**src/rtl/clk_rst_gen.sv**
```systemverilog
// Divided-clock generator with glitch-free ratio reload and a staggered per-channel reset sequencer.
// Optional CLK_RST_GEN_SOFT_RST_EN adds a synchronous soft_rst input that restarts the sequencer only.
module clk_rst_gen #(
  parameter int NUM_CH      = 4,
  parameter int DIV_W       = 8,
  parameter int DIV_RST     = 4,
  parameter int RST_HOLD    = 16,
  parameter int RST_STAGGER = 4
) (
  input  logic                    clk,
  input  logic                    rst,
  input  logic                    en,
  input  logic [NUM_CH*DIV_W-1:0] div_cfg,
  input  logic                    cfg_load,
`ifdef CLK_RST_GEN_SOFT_RST_EN
  input  logic                    soft_rst,
`endif
  output logic [NUM_CH-1:0]       clk_div,
  output logic [NUM_CH-1:0]       clk_stb,
  output logic [NUM_CH-1:0]       rstn_out,
  output logic                    rst_done
);

  localparam int SEQ_MAX = (RST_HOLD > RST_STAGGER) ? RST_HOLD : RST_STAGGER;
  localparam int SEQ_W   = $clog2(SEQ_MAX + 1);
  localparam int IDX_W   = $clog2(NUM_CH + 1);

  localparam logic [SEQ_W-1:0] HOLD_LAST    = SEQ_W'(RST_HOLD - 1);
  localparam logic [SEQ_W-1:0] STAGGER_LAST = SEQ_W'(RST_STAGGER - 1);
  localparam logic [IDX_W-1:0] ALL_REL      = IDX_W'(NUM_CH);
  localparam logic [DIV_W-1:0] DIV_RST_V    = DIV_W'(DIV_RST);

  typedef enum logic [1:0] {
    ST_HOLD,
    ST_RELEASE,
    ST_DONE
  } seq_state_e;

  logic soft_clr;
`ifdef CLK_RST_GEN_SOFT_RST_EN
  assign soft_clr = soft_rst;
`else
  assign soft_clr = 1'b0;
`endif

  // ---------------------------------------------------------------------------
  // Dividers
  // ---------------------------------------------------------------------------
  logic [DIV_W-1:0]  div_cnt [NUM_CH];
  logic [DIV_W-1:0]  div_act [NUM_CH];
  logic [DIV_W-1:0]  div_shd [NUM_CH];
  logic [NUM_CH-1:0] pending;
  logic [NUM_CH-1:0] wrap;

  always_comb begin
    for (int k = 0; k < NUM_CH; k++) begin
      wrap[k] = (div_cnt[k] == div_act[k]);
    end
  end

  // NOTE: these arrays are small flop banks, not RAM, so resetting every entry
  // is both legal and required for a defined divide ratio out of reset.
  always_ff @(posedge clk or posedge rst) begin
    if (rst) begin
      for (int k = 0; k < NUM_CH; k++) begin
        div_cnt[k] <= '0;
        div_act[k] <= DIV_RST_V;
        div_shd[k] <= DIV_RST_V;
      end
      pending <= '0;
      clk_div <= '0;
      clk_stb <= '0;
    end else begin
      // NOTE: non-blocking assignments keep every channel reading the pre-edge
      // values of pending/shadow, which is what makes same-edge loads defer.
      for (int k = 0; k < NUM_CH; k++) begin
        if (cfg_load) begin
          div_shd[k] <= div_cfg[k*DIV_W +: DIV_W];
        end
        if (en) begin
          if (wrap[k]) begin
            div_cnt[k] <= '0;
            clk_div[k] <= ~clk_div[k];
            clk_stb[k] <= ~clk_div[k];
            if (pending[k]) begin
              div_act[k] <= div_shd[k];
            end
          end else begin
            div_cnt[k] <= div_cnt[k] + 1'b1;
            clk_stb[k] <= 1'b0;
          end
        end else begin
          clk_stb[k] <= 1'b0;
        end
        // A load arriving on a wrap edge re-arms pending so it lands one wrap later.
        if (cfg_load) begin
          pending[k] <= 1'b1;
        end else if (en && wrap[k] && pending[k]) begin
          pending[k] <= 1'b0;
        end
      end
    end
  end

  // ---------------------------------------------------------------------------
  // Reset sequencer
  // ---------------------------------------------------------------------------
  seq_state_e       state_q, state_d;
  logic [SEQ_W-1:0] seq_cnt_q, seq_cnt_d;
  logic [IDX_W-1:0] rel_cnt_q, rel_cnt_d;

  always_ff @(posedge clk or posedge rst) begin
    if (rst) begin
      state_q   <= ST_HOLD;
      seq_cnt_q <= '0;
      rel_cnt_q <= '0;
    end else begin
      state_q   <= state_d;
      seq_cnt_q <= seq_cnt_d;
      rel_cnt_q <= rel_cnt_d;
    end
  end

  // NOTE: defaults first so every path assigns every output and no latch forms.
  always_comb begin
    state_d   = state_q;
    seq_cnt_d = seq_cnt_q;
    rel_cnt_d = rel_cnt_q;
    unique case (state_q)
      ST_HOLD: begin
        if (seq_cnt_q == HOLD_LAST) begin
          state_d   = ST_RELEASE;
          seq_cnt_d = '0;
          rel_cnt_d = IDX_W'(1);
        end else begin
          seq_cnt_d = seq_cnt_q + 1'b1;
        end
      end
      ST_RELEASE: begin
        if (rel_cnt_q == ALL_REL) begin
          state_d   = ST_DONE;
          seq_cnt_d = '0;
        end else if (seq_cnt_q == STAGGER_LAST) begin
          seq_cnt_d = '0;
          rel_cnt_d = rel_cnt_q + 1'b1;
        end else begin
          seq_cnt_d = seq_cnt_q + 1'b1;
        end
      end
      ST_DONE: begin
        state_d = ST_DONE;
      end
      default: begin
        state_d = ST_HOLD;
      end
    endcase
    if (soft_clr) begin
      state_d   = ST_HOLD;
      seq_cnt_d = '0;
      rel_cnt_d = '0;
    end
  end

  // Channels are released in index order, so a count of released channels suffices.
  always_comb begin
    for (int k = 0; k < NUM_CH; k++) begin
      rstn_out[k] = (IDX_W'(k) < rel_cnt_q);
    end
  end

  assign rst_done = (state_q == ST_DONE);

endmodule
```
**config.mk**
```make
export PLATFORM = ihp-sg13g2
export DESIGN_NAME = clk_rst_gen
export DESIGN_NICKNAME = d
export VERILOG_FILES = /design/src/rtl/clk_rst_gen.sv
export SDC_FILE = /design/constraint.sdc
export NUM_CORES = 1
export LEC_CHECK = 0
export ABC_AREA = 0
export BUFFER_PORTS_ARGS = -buffer_cell sg13g2_buf_2
export CAP_MARGIN = 20
export CORE_MARGIN = 30
export CORE_UTILIZATION = 58
export CTS_CLUSTER_DIAMETER = 80
export DETAILED_ROUTE_END_ITERATION = 10
export HOLD_SLACK_MARGIN = 0.12
export PLACE_DENSITY = 0.87
export SLEW_MARGIN = 20
export SYNTH_ARGS = -nofsm -noshare
export SYNTH_HDL_FRONTEND = slang
export SYNTH_SLANG_ARGS = --single-unit
```
**constraint.sdc**
```tcl
create_clock -name clk -period 2.8 [get_ports clk]
set_clock_uncertainty 0.2 [all_clocks]
set_input_delay 0.14 -clock clk [delete_from_list [all_inputs] [get_ports clk]]
set_output_delay 0.14 -clock clk [all_outputs]
set_load 0.01 [all_outputs]
```
==> impl.org, run 1 <==
** Setup path
- The largest single stage delay on the critical path is 0.57 ns.
- Required time worst endpoint :: 2.91 ns
- CP top delay family :: simple AND/OR/NAND/NOR gates
- The number of buffers and inverters on the critical path is 0.
- For this design, the slowest cell found on the critical path is nand4_1.
- Endpoint kind of the worst setup timing path :: flop
- Top fanout value on the critical path :: 8
- Category of the critical setup timing path :: flop to flop
- Reg-to-reg setup timing slack :: 1.10 ns
- At the worst endpoint, the arrival time is 1.81 ns.
- Critical path launch point type :: flop
- The critical path goes through xnor2_1 > nor4_2 > nand4_1 > mux2_1.

** Clock tree
- The tree is rooted in a buf_4.
- Clock insertion delay at the later pin of the skew report :: 0.43 ns
- The number of setup buffers added after CTS is 0.
- TritonCTS built the clock tree.
- Post-CTS repair changed the size of 0 cells.
- Clock Pin Slew Worst Setup and Hold Paths :: 0.04 ns
- Clock H-tree levels :: 5
- Longest Clk Path Bufs :: 3
- Counting the buffers created by CTS gives 49.
- TritonCTS sink count :: 118
- Number of buffers inserted for hold repair after clock tree synthesis :: 92

** Run
- Across the run, the number of max-cap violations was 0.

** Cells and area
- Summing all flip-flop and latch instances after layout gives 5781 um^2.
- Diodes inserted :: 0
- Most common library cell in the layout ignoring fill and taps :: dfrbpq_1
- In the layout the commonest cells are 118 x dfrbpq_1, 92 x dlygate4sd3_1, 62 x mux2_1.
- The finished cells cover 12410 um^2.
- Area taken by multi-input logic gates :: 3529 um^2
- For this run, the post-layout net count is 661.
- From synthesis to final layout, the design area changed by 28.91%.
- Count of filler cells inserted in the layout :: 586
- Non-Filler Instances :: 633
- The post-route netlist has 16.59% of its cells at a drive strength greater than 1.

** Run status
- The checks that failed: fanout limit.
- The flow ran to the end, but the final reports show violations.

** Route
- The routed layout has 3873 vias.
- After the first detailed-routing iteration, the DRC count stood at 243.
- Detailed routing placed a total of 6992 um of wire on Metal3.
- Avg Vias per Cell :: 6.118
- Wire length on Metal2 :: 10660 um
- Detailed Route WL :: 18150 um
- Final ANT Viol Nets :: 0
- After detailed routing, the average wire length per cell comes to 28.68 um.
- Wire segments on Metal4 add up to 499 um in the final route.
- Number of remaining DRC errors :: 0
- Before antenna repair, the detailed router went through 4 iterations.

** Timing
- The worst path uses 60.87% of the clock period.
- Minimum clock period :: 1.704 ns
- Number of endpoints failing setup at the final stage :: 0
- Unrepaired setup endpoints after global routing :: no
- After routing, the total negative slack on setup checks comes to 0 ns.
- Pins over their fanout limit :: 1
- The count of final max-slew check failures was 0.
- Total count of hold-check failures in the final report :: 0
- At the pin with the least slew margin, the transition time is 0.6570 ns.
- Measured against its own limit, the worst slew margin works out to 73.80%.
- Based on the critical path, the design can be clocked at up to 586.8 MHz.

** Pwr
- Leakage power :: 374.0 nW
- Across the VDD grid, the largest voltage drop is 0.008274 V.
- Power per unit of standard cell area :: 429.0 nW/um^2

** GRT
- After global routing the overflow that remains totals 0.
- Global routing used 6.995% of the available tracks across all layers.
- The global routing stage identified its most utilized layer as Metal2.
- Via count of the first global-routing pass :: 4046
- Antenna violations before repair :: 0
- Largest net degree at the start of global routing :: 17
- Metal4 track demand over resource in global routing :: 0.06168%
- GR Layer Usage Metal2 :: 19.33%
- Wire length of the first global-routing pass :: 28790 um
- In the global route stage, Metal3 resource usage came out at 9.687%.

** Yosys
- Counting flops and latches in the post-synthesis netlist gives 118.
- Unique cell type count in the Yosys netlist :: 28
- Nets in the synthesized netlist :: 469
- Each instance of the synthesized netlist takes up on average 22.24 um^2.
- Number of warnings issued by yosys :: 1
- Synthesis handed over a netlist of 433 instances.
- In this run the cell area of the synthesized design comes to 9629 um^2.
- Sequential element share of the synthesized area :: 60.03%

** Placement
- Once placement finished, the instance area stood at 9999 um^2.
- After detailed placement, the design holds a cell count of 482.
- The count of buffers added on input and output ports is 48.
- The congestion estimate from routability-driven global placement came to 0.5202.
- Final HPWL DP :: 10400 um

** Die
- Number of top-level pins :: 49
- Horiz. Die Dim :: 188.8 um
- Row generation in the floorplan step produced 34 rows.
- The initial utilization of the core area, before any placement, comes to 58.46%.
- Core outline area :: 16470 um^2
- Number of tap instances :: 0
- Die Footprint :: 35660 um^2
- The die is 188.8 um tall.

** Hold path
- Path category of the worst min-delay check :: flop to flop
==> worst paths after layout <==
kind	cells after the start	to	start
min in group asynchronous	3	div_shd[14]$_DFFE_PP0P_	rst
worst min register to register	1	div_act[15]$_DFFE_PP0P_	div_shd[15]$_DFFE_PP0P_
worst max-delay path	4	div_act[14]$_DFFE_PP0P_	div_cnt[10]$_DFFE_PP0P_
max in group asynchronous	6	div_shd[9]$_DFFE_PP0P_	rst
worst min-delay path	1	div_act[15]$_DFFE_PP0P_	div_shd[15]$_DFFE_PP0P_
worst max register to register	4	div_act[14]$_DFFE_PP0P_	div_cnt[10]$_DFFE_PP0P_
==> area by class of cell <==
type                    instances  share of cell area (%)
clock buffers                  49                   6.900
repair buffers                169                   17.31
clock inverters                10                  0.4385
multi-input cells             279                   28.43
inverters                       8                  0.3508
flip-flops and latches        118                   46.57
==> where the power goes <==
group	total [W]	internal (W)	switching [W]
clock	0.00139	0.000858	0.000534
sequential	0.00308	0.00283	0.000256
combinational	0.000851	0.000511	0.000340
==> routing by layer <==
layer	share of wire, %	vias to the layer above
Metal1	-	1957
Metal4	2.7	0
Metal3	39	100
Metal2	59	1816
Metal5	0	-
==> sequential cells by signal, summed over array words and instances (netlist names) <==
signal,count
div_act,32
div_cnt,32
div_shd,32
seq_cnt_q,5
clk_div,4
clk_stb,4
pending,4
rel_cnt_q,3
state_q,2
==> cell families (layout without fill, tap and decap cells) <==
logic type / count (synthesis) / after routing / synth area share, %
AO/OA/AOI/OAI: 21 / 21 / 2.092
XOR/XNOR: 71 / 71 / 10.70
buffers and inverters: 36 / 236 / 3.316
flip-flops: 118 / 118 / 60.03
multiplexers: 62 / 62 / 11.68
AND/OR/NAND/NOR: 125 / 125 / 12.17
==> metrics by stage <==
step	util (%)	power, W	hold slack (ns)	worst slack, ns
after floorplan	-	0.003637	0.01651	0.2300
after global placement	60.71	0.003738	0.06404	1.223
after detailed placement	60.71	0.003783	0.06581	1.136
after CTS	75.36	0.005272	0.1201	1.113
after global routing	75.36	0.005515	0.1247	1.023
final	75.36	0.005325	0.1152	1.096
==> Yosys cell counts <==
cell      number  area (um^2)
xnor2_1       18        261.3
and3_2         2        25.40
buf_2          8        72.58
xor2_1        53        769.3
nand2b_1       2        18.14
and4_1         4        58.06
dfrbpq_1     118         5781
o21ai_1        9        81.65
nor4_2         4        87.09
a21oi_1        9        81.65
and2_1         9        81.65
buf_4          8        116.1
nor3_2         2        32.66
nor3_1        10        90.72
nor2_1        41        297.6
a21o_1         3        38.10
nor2b_1        5        45.36
and3_1         3        38.10
buf_1         12        87.09
nor4_1         1        10.89
or2_1          2        18.14
mux2_1        62         1125
or3_1          1        12.70
nand2_1       12        87.09
inv_1          8        43.55
nand4_1       11        119.8
nand3_1       15        136.1
nand3b_1       1        12.70
(Power assumes the default switching activity.)
==> run 2: changes to the inputs <==
--- a/config.mk
+++ b/config.mk
@@ -5,15 +5,15 @@
 export SDC_FILE = /design/constraint.sdc
 export NUM_CORES = 1
 export LEC_CHECK = 0
-export ABC_AREA = 0
+export ABC_AREA = 1
 export BUFFER_PORTS_ARGS = -buffer_cell sg13g2_buf_2
 export CAP_MARGIN = 20
 export CORE_MARGIN = 30
-export CORE_UTILIZATION = 58
+export CORE_UTILIZATION = 53
 export CTS_CLUSTER_DIAMETER = 80
 export DETAILED_ROUTE_END_ITERATION = 10
 export HOLD_SLACK_MARGIN = 0.12
-export PLACE_DENSITY = 0.87
+export PLACE_DENSITY = 0.83
 export SLEW_MARGIN = 20
 export SYNTH_ARGS = -nofsm -noshare
 export SYNTH_HDL_FRONTEND = slang
==> constraint.sdc (replaced) <==
create_clock -name clk -period 1.5 [get_ports clk]
set_clock_uncertainty 0.2 [all_clocks]
set_input_delay 0.075 -clock clk [delete_from_list [all_inputs] [get_ports clk]]
set_output_delay 0.075 -clock clk [all_outputs]
set_load 0.01 [all_outputs]
==> impl.org, run 2 <==
** Run status
- Run status :: finished, violations left (unchanged)
- Violations in the final reports :: fanout limit (unchanged)

** Yosys
- The most frequently used cell type in the post-synthesis netlist is nand2_1 (was dfrbpq_1).
- The post-synthesis cell area was 10280 um^2 (was 9629 um^2).
- The leading register cell type out of synthesis was dfrbpq_1 (unchanged).
- The post-synthesis instance total is 614 (was 433).
- Cells taking the most area after synthesis :: dfrbpq_1 56%, nand2_1 9.6%, nor2_1 5.2% (was dfrbpq_1 60%, mux2_1 12%, xor2_1 8.0%)
- Most frequent cells after synthesis: 136 x nand2_1, 118 x dfrbpq_1, 73 x nor2_1, 62 x inv_1, 45 x nand3_1 (was 118 x dfrbpq_1, 62 x mux2_1, 53 x xor2_1, 41 x nor2_1, 18 x xnor2_1).
- The number of warnings printed during yosys synthesis is 1 (unchanged).
- Nets in the synthesized netlist :: 650 (was 469)
- The average footprint of a synthesized cell came to 16.74 um^2 (was 22.24 um^2).
- The count of unique library cells instantiated by Yosys is 33 (was 28).
- #FFs+latches synth :: 118 (unchanged)
- The area share of the largest cell type after synthesis came to 56.24% (was 60.03%).
- Sequential element share of the synthesized area :: 56.24% (was 60.03%)
- Largest area contributor in the netlist :: dfrbpq_1 (unchanged)

** Die
- Number of top-level pins :: 49 (unchanged)
- The die boundary width is 199.3 um (was 188.8 um).
- The chip height came to 199.3 um (was 188.8 um).
- Initial core utilization :: 54.45% (was 58.46%)
- The total die area was 39700 um^2 (was 35660 um^2).
- The number of core rows was 36 (was 34).
- The tapcell count was 0 (unchanged).
- The core area came to 18880 um^2 (was 16470 um^2).

** Clock tree
- The CTS buffer count was 49 (unchanged).
- The sink count of the clock tree came to 118 (unchanged).
- The maximum level of the CTS H-tree was 5 (unchanged).
- CTS Root Cell :: buf_8 (was buf_4)
- The clock-pin slew on the worst setup and hold paths is 0.02 ns (was 0.04 ns).
- TritonCTS clock tree :: done (unchanged)
- Longest Clk Path Bufs :: 3 (unchanged)
- The clock network latency to the later pin of the worst-skew pair was 0.38 ns (was 0.43 ns).

** Cells and area
- Leading cell types in the layout, fill and taps excluded: 148 x dlygate4sd3_1, 136 x nand2_1, 117 x dfrbpq_1 (was 118 x dfrbpq_1, 92 x dlygate4sd3_1, 62 x mux2_1).
- The total inserted antenna cells is 0 (unchanged).
- Most common library cell in the layout ignoring fill and taps :: dlygate4sd3_1 (was dfrbpq_1)
- The total of fill cells in the finished design is 626 (was 586).
- The synthesis-to-finish area growth was 44.13% (was 28.91%).
- Biggest registers after layout: div_act x32, div_cnt x32, div_shd x32 (unchanged).
- Post-layout net count :: 930 (was 661)
- The core utilization of the finished layout came to 78.48% (was 75.36%).
- The layout cell share with drive strength beyond 1 was 15.74% (was 16.59%).

** Setup path
- Sequence of cells on the critical path :: inv_1 > nand2_1 > nand2_1 > nor2_1 > nand2_1 > nor2b_2 > nand3_1 > buf_2 > nand2_1 > nand2_1 (was xnor2_1 > nor4_2 > nand4_1 > mux2_1)
- Worst path arrival time :: 1.50 ns (was 1.81 ns)
- Required time worst endpoint :: 1.53 ns (was 2.91 ns)
- The largest stage delay on the critical path came to 0.22 ns (was 0.57 ns).
- Top fanout value on the critical path :: 4 (was 8)
- The highest-delay cell along the critical path is dfrbpq_1 (was nand4_1).
- The type of origin of the critical path is a flop (unchanged).
- The startpoint-to-endpoint class of the critical path is flop to flop (unchanged).
- Most frequent cell on the critical path :: nand2_1
- Endpoint kind of the worst setup timing path :: flop (unchanged)

** Timing
- Fraction of the cycle the final worst path needs :: 97.41% (was 60.87%)
- Setup TNS Final :: 0 ns (unchanged)
- Number of endpoints failing setup at the final stage :: 0 (unchanged)
- The count of final max-slew check failures came to 0 (unchanged).
- The post-route minimum period came to 1.461 ns (was 1.704 ns).
- FMAX :: 684.4 MHz (was 586.8 MHz)
- Hold WS :: 0.1156 ns (was 0.1152 ns)
- Worst-margin pin slew :: 0.2945 ns (was 0.6570 ns)
- The count of endpoints failing hold in the final timing report is 0 (unchanged).
- Worst rel slew slack :: 88.25% (was 73.80%)
- The max-fanout violation count was 1 (unchanged).

** Pwr
- The switching power share of the total was 22.25% (was 21.21%).
- The share of total power in the clock network is 36.8% (was 26.1%).
- The total power divided by cell area is 828.7 nW/um^2 (was 429.0 nW/um^2).
- Comb pwr share :: 17.2% (was 16.0%)
- Leakage power :: 423.1 nW (was 374.0 nW)
- The peak ir drop on the vdd network came to 0.007914 V (was 0.008274 V).
- The reported net switching power came to 0.002732 W (was 0.001130 W).
- The total internal power is 0.009545 W (was 0.004195 W).
- Sequential fraction of design power :: 45.9% (was 57.9%)

** Route
- The count of antenna-violating nets left after detailed routing came to 0 (unchanged).
- The number of DRC violations after detailed-routing iteration 0 was 467 (was 243).
- Detailed Route WL :: 25910 um (was 18150 um)
- The via total after detailed routing was 5616 (was 3873).
- Avg Vias per Cell :: 6.226 (was 6.118)
- The number of iterations in the first detailed-routing pass was 4 (unchanged).
- Number of remaining DRC errors :: 0 (unchanged)
- WL per Instance :: 28.73 um (was 28.68 um)

** GRT
- The number of antenna violations at the first check in global routing was 0 (unchanged).
- Remaining Overflow, GRT :: 0 (unchanged)
- Largest net degree at the start of global routing :: 17 (unchanged)
- Via count of the first global-routing pass :: 5375 (was 4046)
- Global-route usage over all layers :: 8.684% (was 6.995%)
- Wire length of the first global-routing pass :: 39000 um (was 28790 um)

** Placement
- # port buffers :: 48 (unchanged)
- The global placer's final weighted congestion was 0.5046 (was 0.5202).
- The detailed-placement wirelength estimate came to 12690 um (was 10400 um).

** Run
- The count of maximum capacitance violations came to 0 (unchanged).

** Hold path
- Path category of the worst min-delay check :: flop to flop (unchanged)
run 2: stage by stage:
step / power, W / instance area, um^2 / cells / setup slack (ns)
after floorplan: 0.006659 / 10280 / 614 / 0.3853
after global placement: 0.006938 / 10690 / 681 / 0.1656
after detailed placement: 0.007048 / 10690 / 681 / 0.1061
after CTS: 0.01197 / 14670 / 888 / 0.08046
after global routing: 0.01268 / 14810 / 902 / -0.00007139
final: 0.01228 / 14810 / 902 / 0.03892
run 2: final timing paths:
check | startpoint | end | slack, ns | cells past startpoint
worst min register to register | div_act[26]$_DFFE_PP1P_ | div_act[26]$_DFFE_PP1P_ | 0.12 | 2
worst max-delay path | div_cnt[21]$_DFFE_PP0P_ | div_act[23]$_DFFE_PP0P_ | 0.04 | 10
worst min-delay path | div_act[26]$_DFFE_PP1P_ | div_act[26]$_DFFE_PP1P_ | 0.12 | 2
max in group asynchronous | rst | div_shd[5]$_DFFE_PP0P_ | 0.40 | 5
min in group asynchronous | rst | div_act[11]$_DFFE_PP0P_ | 0.26 | 4
worst max register to register | div_cnt[21]$_DFFE_PP0P_ | div_act[23]$_DFFE_PP0P_ | 0.04 | 10
run 2: cell type report:
| cell class | instances | area (um^2) | area share (%) |
|---|---|---|---|
| Clock buffer | 49 | 1504 | 10.15 |
| Clock inverter | 10 | 54.43 | 0.3674 |
| Inverter | 65 | 379.2 | 2.560 |
| Multi-Input combinational cell | 408 | 3792 | 25.60 |
| Sequential cell | 118 | 5782 | 39.03 |
| Timing Repair Buffer | 252 | 3302 | 22.29 |
run 2: what timing repair did:
item                       in CTS  in global routing
setup buffers                   0                 14
hold endpoints to repair      144                  0
gates resized for setup         0                  9
setup endpoints to repair       0                 40
hold buffers                  148                  0
run 2: power groups by stage:
stage	clock network (W)	logic [W]	registers [W]
CTS	0.00444	0.00195	0.00559
detailed placement	0	0.00142	0.00563
global placement	0	0.00134	0.00560
global route	0.00470	0.00229	0.00570
finish	0.00452	0.00212	0.00564
floorplan	0	0.00114	0.00552
run 2: cells by family after synthesis:
kind of cell | count (synthesis) | synth area share, %
mux | 28 | 4.943
buf+inv | 88 | 6.937
simple gates | 336 | 26.99
compound gates | 26 | 2.347
flops | 118 | 56.24
xor+xnor | 18 | 2.542
run 2: routing by layer:
layer   GRT usage [%]  wire length [um]  up-vias
Metal1              -                 -     2626
Metal2          24.96             14410     2600
Metal3          10.07              8444      384
Metal4          1.610              3025        6
Metal5              0                36        -
run 2: critical path, delay by kind of cell (launching register included):
family | cells | cell delay [ns]
simple gates | 8 | 0.67
buf+inv | 2 | 0.23
flops | 1 | 0.22
==> run 3: changes to the inputs <==
--- a/config.mk
+++ b/config.mk
@@ -10,6 +10,7 @@
 export CAP_MARGIN = 20
 export CORE_MARGIN = 30
 export CORE_UTILIZATION = 53
+export CTS_BUF_LIST = sg13g2_buf_16
 export CTS_CLUSTER_DIAMETER = 80
 export DETAILED_ROUTE_END_ITERATION = 10
 export HOLD_SLACK_MARGIN = 0.12
==> impl.org, run 3 (synthesis results as in run 2) <==
** Timing
- Final Max Slew Viols :: 0 (unchanged)
- Pins over their fanout limit :: 1 (unchanged)
- Number of endpoints failing setup at the final stage :: 1 (was 0)
- FMAX :: 650.9 MHz (was 684.4 MHz)
- Setup ws final :: -0.03636 ns (was 0.03892 ns)
- Worst-margin pin slew :: 0.3210 ns (was 0.2945 ns)
- Fraction of the cycle the final worst path needs :: 102.4% (was 97.41%)
- The count of endpoints failing hold in the final timing report came to 0 (unchanged).
- The worst slew margin relative to its limit was 87.20% (was 88.25%).
- Hold WS :: 0.1146 ns (was 0.1156 ns)
- Minimum clock period :: 1.536 ns (was 1.461 ns)

** Setup path
- The nature of the critical path endpoint is a flop (unchanged).
- Highest cell delay on the worst timing path :: 0.40 ns (was 0.22 ns)
- Reg-to-reg setup timing slack :: 0.02 ns (was 0.04 ns)
- Sequence of cells on the critical path :: buf_4 > buf_1 > dlygate4sd3_1 > nand2_2 > nor3_2 > nand2_2 > nor2_2 > nand2_2 > nor2_1 > nor3_2 (was inv_1 > nand2_1 > nand2_1 > nor2_1 > nand2_1 > nor2b_2 > nand3_1 > buf_2 > nand2_1 > nand2_1)
- The most used cell along the critical path is nand2_2 (was nand2_1).
- Category of the critical setup timing path :: input pin to flop (was flop to flop)
- Cell at the slowest stage of the critical path :: dlygate4sd3_1 (was dfrbpq_1)
- The type of origin of the critical path is an input pin (was flop).
- The required time at the endpoint of the critical path was 1.46 ns (was 1.53 ns).
- The data arrival time at the worst-slack endpoint came to 1.50 ns (about the same).
- The largest fanout of any net on the critical path came to 8 (was 4).
- CP top delay family :: simple AND/OR/NAND/NOR gates (unchanged)
- The critical path buffer and inverter count was 3 (was 2).

** Die
- Die Footprint :: 39700 um^2 (unchanged)
- Number of tap instances :: 0 (unchanged)
- Core outline area :: 18880 um^2 (unchanged)
- The initial core utilization was 54.45% (unchanged).
- Die Ht :: 199.3 um (unchanged)
- Number of placement rows :: 36 (unchanged)
- Number of top-level pins :: 49 (unchanged)
- The die boundary width came to 199.3 um (unchanged).

** GRT
- The global routing usage summed across all routing layers is 9.314% (was 8.684%).
- The global route total overflow came to 0 (unchanged).
- Via count of the first global-routing pass :: 5471 (was 5375)
- GR Layer Usage Metal2 :: 26.15% (was 24.96%)
- Metal4 track demand over resource in global routing :: 2.326% (was 1.610%)
- Wire length of the first global-routing pass :: 41200 um (was 39000 um)
- Most Used Layer, Global Route :: Metal2 (unchanged)
- Antenna violations before repair :: 0 (unchanged)
- Largest net degree at the start of global routing :: 17 (unchanged)
- The Metal3 demand-to-capacity share in global routing came to 10.81% (was 10.07%).

** Cells and area
- Leading cell types in the layout, fill and taps excluded: 131 x nand2_1, 130 x dlygate4sd3_1, 113 x dfrbpq_1 (was 148 x dlygate4sd3_1, 136 x nand2_1, 117 x dfrbpq_1).
- Post-layout net count :: 922 (was 930)
- The core utilization of the finished layout is 81.71% (was 78.48%).
- Relative area change from synthesis to final layout :: 50.06% (was 44.13%)
- Most common library cell in the layout ignoring fill and taps :: nand2_1 (was dlygate4sd3_1)
- Count of filler cells inserted in the layout :: 545 (was 626)
- Biggest registers after layout :: div_act x32, div_cnt x32, div_shd x32 (unchanged)
- The layout cell share with drive strength beyond 1 came to 18.23% (was 15.74%).
- The total inserted antenna cells came to 0 (unchanged).

** Route
- The via total after detailed routing is 5874 (was 5616).
- The routed length on Metal2 was 15220 um (was 14410 um).
- WL per Instance :: 32.55 um (was 28.73 um)
- Wire length on Metal4 :: 4305 um (was 3025 um)
- The via count normalized by instance count is 6.570 (was 6.226).
- Iteration-0 DRC count of the detailed router :: 550 (was 467)
- Drt pass-1 iters :: 4 (unchanged)
- The total wire length came to 29100 um (was 25910 um).
- Routed length on Metal3 :: 9546 um (was 8444 um)
- The count of antenna-violating nets left after detailed routing is 0 (unchanged).
- The post-detailed-route DRC marker count was 0 (unchanged).

** Pwr
- Worst IR drop on VDD :: 0.01184 V (was 0.007914 V)
- Leakage power :: 412.1 nW (was 423.1 nW)
- The total power divided by cell area was 936.6 nW/um^2 (was 828.7 nW/um^2).

** Clock tree
- The CTS buffer count is 49 (unchanged).
- The clock-pin slew on the worst setup and hold paths is 0.02 ns (about the same).
- CTS Root Cell :: buf_16 (was buf_8)
- The CTS tree is done (unchanged).
- The maximum clock path buffer count was 3 (unchanged).
- The clock network latency to the later pin of the worst-skew pair is 0.29 ns (was 0.38 ns).
- The sink count of the clock tree was 118 (unchanged).
- The maximum level of the CTS H-tree was 5 (unchanged).

** Run
- The count of maximum capacitance violations came to 0 (unchanged).

** Placement
- The detailed-placement wirelength estimate is 12690 um (unchanged).
- The global placer's final weighted congestion is 0.5046 (unchanged).
- The count of buffers from port buffering was 48 (unchanged).

** Run status
- Violations in the final reports: fanout limit, setup timing (was fanout limit).
- Run status :: finished, violations left (unchanged)

** Hold path
- Path category of the worst min-delay check :: flop to flop (unchanged)
[run 3: repair_timing]
item	CTS	global route
resized for setup	0	34
setup buffers	0	23
setup endpoints to repair	0	51
hold buffers	124	7
hold endpoints to repair	114	7
[run 3: final timing paths]
kind | startpoint | end | depth (start not counted)
setup / recovery | en | div_cnt[23]$_DFFE_PP0P_ | 10
hold / removal | div_shd[30]$_DFFE_PP0P_ | div_act[30]$_DFFE_PP0P_ | 2
setup reg to reg | div_cnt[1]$_DFFE_PP0P_ | div_act[3]$_DFFE_PP0P_ | 9
hold reg to reg | div_shd[30]$_DFFE_PP0P_ | div_act[30]$_DFFE_PP0P_ | 2
max in group asynchronous | rst | div_shd[4]$_DFFE_PP0P_ | 5
min in group asynchronous | rst | div_act[11]$_DFFE_PP0P_ | 4
[run 3: per-stage QoR]
stage               power [W]  instance area, um^2  TNS [ns]  setup slack [ns]  std cells
global route          0.01483                15420   -0.2396          -0.05110        894
detailed placement   0.007048                10690         0            0.1061        681
finish                0.01445                15420  -0.03636          -0.03636        894
floorplan            0.006659                10280         0            0.3853        614
global placement     0.006938                10690         0            0.1656        681
CTS                   0.01386                14990         0           0.03753        864
[run 3: final cells by class]
cell class                 count  area [um^2]  share of cell area, %
clock buffer                  49         2223                  14.41
sequential                   118         5790                  37.54
clock inverter                10        54.43                 0.3529
timing repair buffer         244         3119                  20.22
inverter                      65        382.8                  2.482
multi-input combinational    408         3856                  25.00
[run 3: report_power, final]
group          total [W]  internal [W]  switching [W]
Combinational    0.00236       0.00119        0.00117
Sequential       0.00569       0.00524       0.000452
Clock            0.00640       0.00474        0.00165
[run 3: worst min-delay path: cells and delay by family, from the launching register on]
family           cells  cell delay (ns)
flip-flops           1             0.18
AND/OR/NAND/NOR      2             0.10
[run 3: routing by layer]
layer   vias up  share of wire (%)
Metal5        -               0.10
Metal4        6                 15
Metal3      492                 33
Metal2     2762                 52
Metal1     2614                  -
